==> config.mk <==
export PLATFORM = asap7
export DESIGN_NAME = mem_access_unit
export DESIGN_NICKNAME = d
export VERILOG_FILES = /design/src/rtl/mem_access_unit_pkg.sv /design/src/rtl/load_store_align.sv /design/src/rtl/mem_access_unit.sv
export SDC_FILE = /design/constraint.sdc
export NUM_CORES = 1
export LEC_CHECK = 0
export BUFFER_PORTS_ARGS = -buffer_cell BUFx3_ASAP7_75t_R
export CORE_ASPECT_RATIO = 0.6
export CORE_MARGIN = 1.5
export CORE_UTILIZATION = 25
export CORNER = BC
export DETAILED_ROUTE_END_ITERATION = 6
export PLACE_DENSITY = 0.52
export REMOVE_ABC_BUFFERS = 1
export SETUP_SLACK_MARGIN = 40.0
export SYNTH_ARGS = -nofsm -noshare
export SYNTH_HDL_FRONTEND = slang
export SYNTH_SLANG_ARGS = --single-unit
export TNS_END_PERCENT = 100
==> constraint.sdc <==
# times in ps, capacitances in fF
create_clock -name clk -period 175 [get_ports clk]
set_input_delay 26.25 -clock clk [delete_from_list [all_inputs] [get_ports clk]]
set_output_delay 26.25 -clock clk [all_outputs]
set_load 5 [all_outputs]
==> src/rtl/mem_access_unit_pkg.sv <==
// rtl/mem_access_unit_pkg.sv - shared encodings for the load/store unit
package mem_access_unit_pkg;

  // Access width encoding on width_i; the reserved code behaves as a word.
  typedef enum logic [1:0] {
    WIDTH_BYTE = 2'b00,
    WIDTH_HALF = 2'b01,
    WIDTH_WORD = 2'b10,
    WIDTH_RSVD = 2'b11
  } width_e;

  // Write-back source select on reg_src_i.
  typedef enum logic [1:0] {
    SRC_ALU  = 2'b00,
    SRC_LOAD = 2'b01,
    SRC_PC   = 2'b10,
    SRC_ZERO = 2'b11
  } reg_src_e;

  // Memory handshake states.
  typedef enum logic [1:0] {
    ST_IDLE = 2'b00,
    ST_WAIT = 2'b01,
    ST_DONE = 2'b10
  } state_e;

endpackage

==> src/rtl/load_store_align.sv <==
// rtl/load_store_align.sv - alignment check, store lane steering, load extraction
module load_store_align
  import mem_access_unit_pkg::*;
#(
  parameter int XLEN = 32
) (
  input  logic [1:0]      i_addr_lo,
  input  logic [XLEN-1:0] i_wdata,
  input  logic [XLEN-1:0] i_rdata,
  input  logic [1:0]      i_width,
  input  logic            i_sign_ext,
  output logic            o_misaligned,
  output logic [3:0]      o_be,
  output logic [XLEN-1:0] o_wdata,
  output logic [XLEN-1:0] o_load_data
);

  logic [XLEN-1:0] w_shifted;

  // Move the addressed lane down to bit 0, then size/extend per access width.
  always_comb begin
    w_shifted    = i_rdata >> {i_addr_lo, 3'b000};
    o_misaligned = 1'b0;
    o_be         = 4'b1111;
    o_wdata      = i_wdata;
    o_load_data  = w_shifted;
    case (i_width)
      WIDTH_BYTE: begin
        o_be        = 4'b0001 << i_addr_lo;
        o_wdata     = {(XLEN/8){i_wdata[7:0]}};
        o_load_data = {{(XLEN-8){i_sign_ext & w_shifted[7]}}, w_shifted[7:0]};
      end
      WIDTH_HALF: begin
        o_misaligned = i_addr_lo[0];
        o_be         = 4'b0011 << {i_addr_lo[1], 1'b0};
        o_wdata      = {(XLEN/16){i_wdata[15:0]}};
        o_load_data  = {{(XLEN-16){i_sign_ext & w_shifted[15]}}, w_shifted[15:0]};
      end
      default: begin
        o_misaligned = |i_addr_lo;
      end
    endcase
    if (o_misaligned) begin
      o_load_data = '0;
    end
  end

endmodule

==> src/rtl/mem_access_unit.sv <==
// rtl/mem_access_unit.sv - MEM stage: memory handshake FSM and write-back select
module mem_access_unit
  import mem_access_unit_pkg::*;
#(
  parameter int XLEN = 32
) (
  input  logic            clk,
  input  logic            rst,
  input  logic [XLEN-1:0] addr_i,
  input  logic [XLEN-1:0] wdata_i,
  input  logic [1:0]      width_i,
  input  logic            sign_ext_i,
  input  logic            mem_read_i,
  input  logic            mem_write_i,
  input  logic [1:0]      reg_src_i,
  input  logic [XLEN-1:0] advance_pc_i,
  input  logic [4:0]      reg_addr_i,
  output logic            mem_req_o,
  output logic            mem_we_o,
  output logic [XLEN-1:0] mem_addr_o,
  output logic [XLEN-1:0] mem_wdata_o,
  output logic [3:0]      mem_be_o,
  input  logic            mem_ack_i,
  input  logic [XLEN-1:0] mem_rdata_i,
  output logic            mem_stall_o,
  output logic [XLEN-1:0] write_back_o,
  output logic [4:0]      write_addr_o,
  output logic            misaligned_o
);

  state_e          r_state;
  state_e          w_next;
  logic [XLEN-1:0] r_rdata;
  logic            w_access;
  logic            w_misaligned;
  logic            w_req;
  logic            w_mis_pulse;
  logic [3:0]      w_be;
  logic [XLEN-1:0] w_wdata;
  logic [XLEN-1:0] w_load_data;

  assign w_access = mem_read_i | mem_write_i;

  load_store_align #(.XLEN(XLEN)) u_align (
    .i_addr_lo    (addr_i[1:0]),
    .i_wdata      (wdata_i),
    .i_rdata      (r_rdata),
    .i_width      (width_i),
    .i_sign_ext   (sign_ext_i),
    .o_misaligned (w_misaligned),
    .o_be         (w_be),
    .o_wdata      (w_wdata),
    .o_load_data  (w_load_data)
  );

  // State register.
  always_ff @(posedge clk or posedge rst) begin
    if (rst) begin
      r_state <= ST_IDLE;
    end else begin
      r_state <= w_next;
    end
  end

  // Capture read data only on the acknowledged WAIT cycle; acks elsewhere are stray.
  always_ff @(posedge clk or posedge rst) begin
    if (rst) begin
      r_rdata <= '0;
    end else if (r_state == ST_WAIT && mem_ack_i) begin
      r_rdata <= mem_rdata_i;
    end
  end

  // Next state and handshake; a misaligned access never leaves IDLE.
  always_comb begin
    w_next      = r_state;
    w_req       = 1'b0;
    w_mis_pulse = 1'b0;
    case (r_state)
      ST_IDLE: begin
        if (w_access) begin
          if (w_misaligned) begin
            w_mis_pulse = 1'b1;
          end else begin
            w_req  = 1'b1;
            w_next = ST_WAIT;
          end
        end
      end
      ST_WAIT: begin
        w_req = 1'b1;
        if (mem_ack_i) begin
          w_next = ST_DONE;
        end
      end
      ST_DONE: begin
        w_next = ST_IDLE;
      end
      default: begin
        w_next = ST_IDLE;
      end
    endcase
  end

  // Outputs are gated by rst so a request drops the instant reset asserts.
  always_comb begin
    mem_req_o    = w_req & ~rst;
    mem_stall_o  = w_req & ~rst;
    mem_we_o     = w_req & ~rst & mem_write_i;
    mem_be_o     = (w_req & ~rst) ? w_be : 4'b0000;
    misaligned_o = w_mis_pulse & ~rst;
    mem_addr_o   = {addr_i[XLEN-1:2], 2'b00};
    mem_wdata_o  = w_wdata;
    write_addr_o = reg_addr_i;
    case (reg_src_i)
      SRC_ALU:  write_back_o = addr_i;
      SRC_LOAD: write_back_o = w_load_data;
      SRC_PC:   write_back_o = advance_pc_i;
      default:  write_back_o = '0;
    endcase
  end

endmodule

== After elaboration in Yosys (flattened, before gate mapping) ==
Cells that the tools add are included.

* Register bits after elaboration: 34
* Input port bits: 143

* Bitwise operators: 7
* Reduce and logical (&&, ||, !) cells: 6
* Equality and inequality tests: 7
* Multiplexer cells: 17
* Shift-type cells: 3

{| class="wikitable"
|+ Operator list
! cell !! number
|-
| case mux 32 bit (2 select lines) || 2
|-
| case mux 32 bit (3 select lines) || 1
|-
| 2-to-1 mux 32 bit || 1
|-
| >> shifter 32 x 5 -> 32 bit || 1
|-
| case mux 4 bit (2 select lines) || 1
|-
| == test 2 x 1 -> 1 bit, second input constant || 3
|-
| logical NOT 2 bit || 3
|-
| 2-to-1 mux 2 bit || 3
|-
| != test 2 bit, second input constant || 3
|-
| bitwise AND 1 bit || 5
|-
| 2-to-1 mux 1 bit || 5
|-
| 2-to-1 mux 4 bit || 1
|-
| case mux 1 bit (2 select lines) || 2
|-
| case mux 2 bit (2 select lines) || 1
|-
| left shift 1 x 2 -> 4 bit, first input constant || 1
|-
| left shift 2 x 2 -> 4 bit, first input constant || 1
|-
| AND reduction 3 bit || 1
|-
| == test 2 bit, second input constant || 1
|-
| OR reduction 2 bit || 1
|-
| logical AND 1 bit || 1
|-
| inverter 1 bit || 1
|-
| bitwise OR 1 bit || 1
|}

== Logic depth before layout (Yosys ltp) ==
Gate-level depths: netlist (run 1).

* Depth in word-level cells: 7
* Depth in mapped cells: 8
* Mapped depth without buffers: 5

== By module ==
A second synthesis (run 1) with hierarchy kept.

* Cell total of the unflattened synthesis: 593
* Area, all modules: 62.738 um^2

{| class="wikitable"
|+ Modules (own cells, without submodules)
! module !! seq. area each (um^2) !! area each (um^2) !! times used !! cells each
|-
| mem_access_unit || 12.889 || 40.299 || 1 || 345
|-
| load_store_align || 0.000 || 22.439 || 1 || 248
|}

== Worst setup path after synthesis (run 1) ==
Ideal clock, no wire load.

* Path type: input to output
* Start: in rst
* End: out mem_be_o[0]
* Required time: 148.8 ps
* Arrival: 185.0 ps
* Buffers on the path: 1
* Slack: -36.2 ps
* Stages: 4
* Cells stage by stage: INVx1 AND3x1 BUFx2 OA21x2

* Word-level cells in the longest chain between the ends: 3

{| class="wikitable"
|+ RTL lines
! item !! line !! source
|-
| start: declaration || mem_access_unit.sv:8 || <nowiki>input logic rst,</nowiki>
|-
| inverter 1 bit || -- ||
|-
| bitwise AND 1 bit || -- ||
|-
| named net mem_req_o || mem_access_unit.sv:18 || <nowiki>output logic mem_req_o,</nowiki>
|-
| 2-to-1 mux 4 bit || mem_access_unit.sv:110 || <nowiki>mem_be_o = (w_req & ~rst) ? w_be : 4'b0000;</nowiki>
|-
| end: declaration || mem_access_unit.sv:22 || <nowiki>output logic [3:0] mem_be_o,</nowiki>
|}

The timed path passes the listed nets, and every way through them passes these cells.

== Worst setup path in the final report (run 1) ==
* Start: reg r_rdata[15]
* End: out write_back_o[22]

* Word-level cells in the longest chain between the ends: 5
* Elaborated cells between the ends (all ways): 6
* Those cells by class: shift: 1; mux: 3; bitwise: 2

{| class="wikitable"
|+ RTL lines
! item !! line !! source
|-
| start: declaration || mem_access_unit.sv:33 || <nowiki>logic [XLEN-1:0] r_rdata;</nowiki>
|-
| start signal: assignment || mem_access_unit.sv:70 || <nowiki>r_rdata <= mem_rdata_i;</nowiki>
|-
| >> shifter 32 x 5 -> 32 bit (*) || load_store_align.sv:22 || <nowiki>w_shifted = i_rdata >> {i_addr_lo, 3'b000};</nowiki>
|-
| bitwise AND 1 bit, on equally long branches || load_store_align.sv:37, load_store_align.sv:31 ||
|-
| case mux 32 bit (2 select lines) (*) || load_store_align.sv:27 || <nowiki>case (i_width)</nowiki>
|-
| 2-to-1 mux 32 bit (*) || load_store_align.sv:43 || <nowiki>if (o_misaligned) begin</nowiki>
|-
| case mux 32 bit (3 select lines) (*) || mem_access_unit.sv:115 || <nowiki>case (reg_src_i)</nowiki>
|-
| end: declaration || mem_access_unit.sv:26 || <nowiki>output logic [XLEN-1:0] write_back_o,</nowiki>
|}

Mark *: on every way between the ends. The rest lies on a longest branch, timed or not.

==> flow_summary.toml, run 1 <==
[die]
initial_core_util = 0.256
die_h_um = 14.3
core-area_um2 = 207
die_w_um = 21.8
rows = 41
boundaryPins = 252
die_area_um2 = 311

[sta]
finalHoldViolCount = 0
maxSlewHeadroom = 0.738
setup_viol = 40
worst_pin_slew_ps = 83.8
layout_min_cycle_time_ps = 260
fin_crit_sh = 1.49
fin_skew_ps = 1.33
slew_violations = 0
fmaxAchievable_mhz = 3840
timing.final.ws_setup_ps = -85.5
worst_hold_slack_ps = 5.71
grt_setup_unrepaired = "yes"

[logic_synthesis]
yosys_warnings = 1
synth.largest_area_cell = "DFFASRHQNx1"
synth_xor_area_frac = 0
synth.top_cell.area_share = 0.243
synthAdderAreaFrac = 0
ys_ff_latch = 34
synth_comb_area_leader = "compound AO/OA/AOI/OAI gates"
synth.most_common_cell = "BUFx2"
synth.yosys.seq_area_share = 0.243
ys_types = 27
netlist_area_um2 = 53.0
synth_top_cells_by_count = "BUFx2 (76), AO21x1 (73), AND2x2 (72)"
synth_ff_type = "DFFASRHQNx1"
avgSynthCellArea_um2 = 0.112
synth_compound_area_frac = 0.368
async_reset_ff_frac = 1.00
yosys.area_share.simple = 0.242
synthCells = 473
synth_area_leaders = "DFFASRHQNx1 (24%), AO21x1 (12%), AND2x2 (12%)"

[route]
firstDrtPassIters = 4
first_iter_violations = 89
remaining_drc_errors = 0
final_antenna_net_count = 0
routedWlPerCell_um = 2.62
vias_per_cell = 6.94
drt_wl_total_mm = 2.24
vias = 5932

[pwr]
p_leak_nw = 60.4
powerDensity_nw_per_um2 = 28500
p_total_w = 0.00250
peakVddDrop_uv = 5830

[global_route]
grt_pass1_vias = 5550
grt_max_degree = 35
grt_pass1_wl_mm = 3.26
grt_overflow_total = 0
grt_util_all_layers = 0.0836

[setup_path]
critPathArrivalTime_ps = 234
path_max_fanout = 8
required_ps = 149
end_kind = "primary output"
critPathKind = "register to primary output"
start_kind = "register"

[clock_tree]
clockRootBuffer = "BUFx4"
clock-sinks = 34
clkSlewWorstSetupHoldPaths_ps = 17
clk_latency_ps = 41
clockBufferDepth = 2
cts-htree-levels = 2
tritoncts = "built"
cts_made_buffers = 5

[final_layout]
area_growth_pct = 65.7
antennaDiodeCount = 0
drive_gt1_frac = 0.700
nNetsFinal = 915

[place]
place_congestion = 0.580
post-place-ws_ps = -45.9
dp_hpwl_mm = 1.75
io_buffers = 239

[job]
cap_violations = 0

[status]
status = "finished with violations"
violations = "setup timing"

[worst_hold_path]
hold_class = "input pin to register"
## logic make-up after synthesis
logic type             after synthesis
AOI/OAI and AO/OA                  184
buffers and inverters              111
other                                2
DFF                                 34
and+or+nand+nor                    142
## timing repair
item                       CTS  global route
gates cloned                11             0
pin swaps                   50            12
resized for setup          142             1
setup endpoints to repair   96            97
hold endpoints to repair    14             0
hold buffers                14             0
setup buffers               17             3
## critical path, stage by stage (launching register included)
cell and delay, ps:
DFFASRHQNx1 47, INVx1 11, OA211x2 25, OR3x1 26, AND5x2 34, AO221x2 32, BUFx6f 15
## state kept, by name, indices dropped and copies added (netlist names)
signal / count
r_rdata: 32
r_state: 2
## power breakdown
part           total, W  switching [W]  leakage, nW  internal [W]
combinational   0.00164       0.000702         55.4      0.000942
clock          0.000250       0.000105        0.837      0.000145
sequential     0.000611      0.0000962         4.17      0.000514
## per-stage QoR
step,utilization,instances,area (um2),TNS [ps]
6_report,0.424,855,87.9,-2292
5_1_grt,0.424,855,87.9,-2528
4_1_cts,0.422,852,87.5,-2248
3_5_place_dp,0.369,802,76.6,-1555
3_3_place_gp,0.369,802,76.6,-1485
2_1_floorplan,-,424,48.1,-3736
## cells in the final DEF (no fill, tap or decap), types with 14 or more instances in the layout
| cell | synthesis | routed |
|---|---|---|
| BUFx3 | 2 | 272 |
| AO21x1 | 73 | 73 |
| AND2x2 | 72 | 55 |
| OA21x2 | 50 | 50 |
| BUFx6f | 5 | 35 |
| DFFASRHQNx1 | 34 | 34 |
| TIEHIx1 | 1 | 34 |
| INVx1 | 27 | 25 |
| OA211x2 | 19 | 19 |
| OR2x2 | 19 | 18 |
| AND2x4 | 0 | 17 |
| NAND2x1 | 31 | 17 |
| BUFx2 | 76 | 15 |
| NAND2x2 | 0 | 14 |
## cell type report
type | count | area, um2
Clock buffer | 8 | 1.04
Tie cell | 36 | 1.57
Inverter | 28 | 1.33
Timing Repair Buffer | 340 | 34.0
Fill cell | 1093 | 120
Multi-Input combinational cell | 327 | 34.7
Tap cell | 82 | 2.39
Sequential cell | 34 | 12.9
## worst paths after layout
kind                                      from          endpoint  slack [ps]  cells after the start
worst max-delay path               r_rdata[15]  write_back_o[22]         -85                      6
worst min-delay path            mem_rdata_i[6]        r_rdata[6]           6                      3
worst max register to register      r_state[1]       r_rdata[20]           1                      7
worst min register to register      r_rdata[3]        r_rdata[3]          49                      2
max in group asynchronous                  rst        r_rdata[3]         136                      3
min in group asynchronous                  rst       r_rdata[23]          18                      3
## layer usage
| layer | wire, um | track usage | part of all wire |
|---|---|---|---|
| M6 | 1 | 0.000776 | 0.00045 |
| M4 | 315 | 0.0473 | 0.14 |
| M5 | 138 | 0.0293 | 0.062 |
| M2 | 884 | 0.190 | 0.39 |
| M7 | 0 | 0 | 0 |
| M3 | 900 | 0.146 | 0.40 |
Power figures use the tool's default switching activity.
==> inputs of run 2 (changes only) <==
==> constraint.sdc (replaced) <==
# times in ps, capacitances in fF
create_clock -name clk -period 175 [get_ports clk]
set_input_delay 26.25 -clock clk [delete_from_list [all_inputs] [get_ports clk]]
set_output_delay 26.25 -clock clk [all_outputs]
set_load 2 [all_outputs]
==> flow_summary.toml, run 2 (synthesis results as in run 1) <==
[setup_path]
end_kind = "primary output"
slowest_delay_ps = 47
critPathSlowestCell = "DFFASRHQNx1"
required_ps = 149
critPathKind = "register to primary output"
start_kind = "register"
critPathArrivalTime_ps = 230
crit_family = "simple AND/OR/NAND/NOR gates"
path_max_fanout = 8
cp_num_buf_inv = 2
crit_chain = "INVx1 > OA211x2 > OR3x1 > AND5x2 > AO221x2 > BUFx3"

[final_layout]
reg_top3 = "r_rdata (32), r_state (2)"
drive_gt1_frac = 0.696
largest_reg_flops = 32
finalInstanceArea_um2 = 85.2
mostFrequentLayoutCells = "BUFx3 (273), AO21x1 (73), AND2x2 (54)"
top_register = "r_rdata"
regArea_um2 = 12.9
nFillCells = 1075
final_common_cell = "BUFx3"
antennaDiodeCount = 0
multiInputGateArea_um2 = 34.8
nNetsFinal = 901
area_growth_pct = 60.7

[global_route]
grt_util_all_layers = 0.0815
grt_overflow_total = 0
grt_pass1_wl_mm = 3.19
grt_pass1_vias = 5437
grt_max_degree = 35

[clock_tree]
clockBufferDepth = 2
cts_made_buffers = 5
clkSlewWorstSetupHoldPaths_ps = 18
clockRootBuffer = "BUFx4"
tritoncts = "built"
clk_latency_ps = 42
cts-htree-levels = 2
clock-sinks = 34

[die]
boundaryPins = 252
die_w_um = 21.8
initial_core_util = 0.256
core-area_um2 = 207
die_area_um2 = 311
die_h_um = 14.3
rows = 41

[pwr]
peakVddDrop_uv = 6000
powerDensity_nw_per_um2 = 27200
p_leak_nw = 57.1

[route]
vias = 5891
routedWlPerCell_um = 2.61
vias_per_cell = 7.00
drt_wl_total_mm = 2.19
first_iter_violations = 89
final_antenna_net_count = 0
firstDrtPassIters = 4
remaining_drc_errors = 0

[place]
io_buffers = 239
dp_hpwl_mm = 1.73
postPlaceCellArea_um2 = 76.4
place_congestion = 0.574

[sta]
fin_skew_ps = 2.50
fmaxAchievable_mhz = 3900
totalNegativeSetupSlack_ps = -2144
setup_viol = 48
slew_violations = 0
maxSlewHeadroom = 0.740
fin_crit_sh = 1.47
grt_setup_unrepaired = "yes"
timing.final.ws_setup_ps = -81.5
worst_pin_slew_ps = 83.1
finalHoldViolCount = 0
layout_min_cycle_time_ps = 256

[job]
cap_violations = 0

[status]
status = "finished with violations"
violations = "setup timing"

[worst_hold_path]
hold_class = "input pin to register"
==> run 2: routing by layer <==
metal / track usage / vias to the layer above / wire, um
M7: 0 / - / 0
M6: 0.000776 / 0 / 1
M5: 0.0299 / 6 / 139
M4: 0.0462 / 151 / 315
M3: 0.137 / 504 / 867
M2: 0.189 / 3117 / 867
M1: - / 2113 / -
==> run 2: worst paths after layout <==
| check | slack [ps] | depth (start not counted) | to | startpoint |
|---|---|---|---|---|
| setup / recovery | -81 | 6 | write_back_o[25] | r_rdata[15] |
| hold / removal | 5 | 3 | r_rdata[24] | mem_rdata_i[24] |
| setup reg to reg | -2 | 5 | r_rdata[20] | r_state[0] |
| hold reg to reg | 49 | 2 | r_rdata[4] | r_rdata[4] |
| max in group asynchronous | 136 | 3 | r_rdata[20] | rst |
| min in group asynchronous | 16 | 3 | r_state[0] | rst |
==> run 2: timing repair <==
| action | CTS | global route |
|---|---|---|
| hold buffers | 14 | 0 |
| pin swaps | 33 | 4 |
| hold endpoints to repair | 14 | 0 |
| setup endpoints to repair | 96 | 97 |
| gates cloned | 8 | 0 |
| resized for setup | 96 | 11 |
| setup buffers | 11 | 1 |
==> run 2: area by class of cell <==
cell class	instances	share of cell area
multi-input combinational	327	0.409
clock inverter	1	0.00103
tap	82	0.0281
clock buffer	7	0.0108
sequential	34	0.151
timing repair buffer	326	0.367
tie	36	0.0185
inverter	28	0.0149
==> run 2: worst reg2reg max path, stage delays in order, from the launching register on <==
cell         delay, ps
DFFASRHQNx1         49
BUFx3               19
OR3x2               40
BUFx6f              26
NAND2x2             13
OA21x2              16
==> run 2: report_power, final <==
group | internal, W | switching [W] | total, W | leakage, nW
clock network | 0.000136 | 0.000114 | 0.000250 | 0.826
logic | 0.000864 | 0.000590 | 0.00145 | 52.1
registers | 0.000514 | 0.000102 | 0.000616 | 4.17
total | 0.00151 | 0.000806 | 0.00232 | 57.1
==> run 2: per-stage QoR <==
step / cells / total power [W] / utilization / setup slack, ps / hold WS, ps
final: 841 / 0.00232 / 0.411 / -81.5 / 5.14
after global routing: 841 / 0.00239 / 0.411 / -86.9 / 3.56
after CTS: 840 / 0.00228 / 0.407 / -79.2 / 4.81
after detailed placement: 799 / 0.00182 / 0.368 / -42.7 / 42.0
after global placement: 799 / 0.00182 / 0.368 / -41.5 / 42.0
after floorplan: 424 / 0.00137 / - / -107 / 31.1
==> inputs of run 3 (changes only) <==
--- a/config.mk
+++ b/config.mk
@@ -7,7 +7,7 @@
 export LEC_CHECK = 0
 export BUFFER_PORTS_ARGS = -buffer_cell BUFx3_ASAP7_75t_R
 export CORE_ASPECT_RATIO = 0.6
-export CORE_MARGIN = 1.5
+export CORE_MARGIN = 0.75
 export CORE_UTILIZATION = 25
 export CORNER = BC
 export DETAILED_ROUTE_END_ITERATION = 6
==> flow_summary.toml, run 3 (synthesis results as in run 1) <==
[pwr]
peakVddDrop_uv = 4890
p_int_w = 0.00151
p_leak_nw = 59.9
power_frac_seq = 0.263
powerDensity_nw_per_um2 = 26400
p_switching_w = 0.000810
clkPwrFrac = 0.093
swShare = 0.349
p_comb_frac = 0.645

[setup_path]
r2r.worst_path.cells = 5
slowest_delay_ps = 48
path_max_fanout = 8
start_kind = "register"
end_kind = "primary output"
crit_chain = "NAND2x1 > OA211x2 > OR3x1 > AND5x2 > AO221x2 > BUFx3"
cp_num_cells = 6
critPathArrivalTime_ps = 231
rrSetupSlack_ps = 0.4
cp_num_buf_inv = 1
required_ps = 149
critPathKind = "register to primary output"
crit_family = "simple AND/OR/NAND/NOR gates"
timing.rr.end = "r_rdata[22]"
critPathSlowestCell = "DFFASRHQNx1"
r2r_start = "r_state[0]"

[route]
firstDrtPassIters = 4
routedWlPerCell_um = 2.48
first_iter_violations = 82
final_antenna_net_count = 0
vias_per_cell = 6.82
drt_wl_total_mm = 2.14
remaining_drc_errors = 0
vias = 5873

[clock_tree]
cts_made_buffers = 5
clockBufferDepth = 2
cts-htree-levels = 2
clk_latency_ps = 42
clockRootBuffer = "BUFx4"
clock-sinks = 34
tritoncts = "built"
clkSlewWorstSetupHoldPaths_ps = 18

[sta]
fmaxAchievable_mhz = 3890
grt_setup_unrepaired = "yes"
fin_skew_ps = 2.24
totalNegativeSetupSlack_ps = -2296
worst_hold_slack_ps = 5.12
worst_pin_slew_ps = 80.7
layout_min_cycle_time_ps = 257
setup_viol = 40
finalHoldViolCount = 0
timing.final.ws_setup_ps = -82.3
fin_crit_sh = 1.47
slew_violations = 0
maxSlewHeadroom = 0.748

[final_layout]
nNetsFinal = 921
final_common_cell = "BUFx3"
reg_top3 = "r_rdata (32), r_state (2)"
area_growth_pct = 65.6
antennaDiodeCount = 0
largest_reg_flops = 32
drive_gt1_frac = 0.702
postLayoutCoreUtil = 0.422
mostFrequentLayoutCells = "BUFx3 (288), AO21x1 (73), AND2x2 (55)"
finalNonFillerCells = 861
top_register = "r_rdata"
nFillCells = 1089

[worst_hold_path]
whs_path_depth = 3
hold_class = "input pin to register"
hold_start = "mem_rdata_i[1]"
hold_end = "r_rdata[1]"

[place]
place_congestion = 0.583
io_buffers = 239
dp_hpwl_mm = 1.59
placed_cells = 802

[die]
initial_core_util = 0.255
boundaryPins = 252
die_h_um = 12.8
core-area_um2 = 208
die_area_um2 = 259
die_w_um = 20.3
rows = 41

[status]
violations = "setup timing"
status = "finished with violations"

[global_route]
grt_pass1_vias = 5632
grt_util_all_layers = 0.0968
grt_overflow_total = 0
grt_pass1_wl_mm = 3.10
grt_max_degree = 35

[job]
cap_violations = 0
-- run 3: cell count changes in the layout (fill, tap and decap cells not counted), sizes merged --
cell / change
INV: +1
BUF: +19
-- run 3: power by group through the flow --
| stage | clock network, W | registers (W) | logic (W) |
|---|---|---|---|
| final | 0.000215 | 0.000609 | 0.00149 |
| after global routing | 0.000224 | 0.000616 | 0.00154 |
| after CTS | 0.000215 | 0.000606 | 0.00140 |
| after detailed placement | 0 | 0.000618 | 0.00120 |
| after global placement | 0 | 0.000619 | 0.00120 |
| after floorplan | 0 | 0.000621 | 0.000751 |
-- run 3: per-layer routing --
metal	routed length, um	global-route usage	part of all wire
M2	889	0.243	0.42
M7	0	0	0
M5	117	0.0259	0.055
M3	849	0.166	0.40
M6	1	0.000961	0.00047
M4	279	0.0414	0.13
-- run 3: what timing repair did --
| action | in CTS | in global routing |
|---|---|---|
| setup buffers | 20 | 6 |
| hold buffers | 14 | 0 |
| endpoints found under the setup margin | 97 | 97 |
| resized for setup | 107 | 20 |
| gates cloned | 10 | 1 |
| endpoints found under the hold margin | 14 | 0 |
| pin swaps | 38 | 27 |
-- run 3: metrics by stage --
stage / setup slack [ps] / total power [W] / area [um2]
after detailed placement: -45.3 / 0.00182 / 76.7
after global placement: -43.2 / 0.00182 / 76.7
after floorplan: -107 / 0.00137 / 48.1
after CTS: -81.8 / 0.00222 / 85.9
after global routing: -87.4 / 0.00238 / 87.8
final: -82.3 / 0.00232 / 87.8
-- run 3: worst max path at each step --
stage / startpoint / endpoint
5_1_grt: r_rdata[31] / write_back_o[28]
3_3_place_gp: addr_i[0] / write_back_o[28]
6_report: r_rdata[31] / write_back_o[24]
3_5_place_dp: addr_i[0] / write_back_o[28]
2_1_floorplan: r_state[0] / r_rdata[0]
4_1_cts: r_rdata[31] / write_back_o[29]
-- run 3: layout make-up --
type                       count  area, um2  area share
timing repair buffer         346       34.1       0.389
tap                           82       2.39      0.0272
inverter                      28       1.30      0.0148
sequential                    34       12.9       0.147
clock buffer                   6      0.685     0.00781
clock inverter                 2      0.146     0.00166
multi-input combinational    327       34.7       0.395
tie                           36       1.57      0.0179
-- run 3: worst reg2reg max path, stage by stage (launching register included) --
cell,delay [ps]
DFFASRHQNx1,48
BUFx3,19
OR3x2,37
BUFx6f,23
NAND2x2,19
OA21x2,17
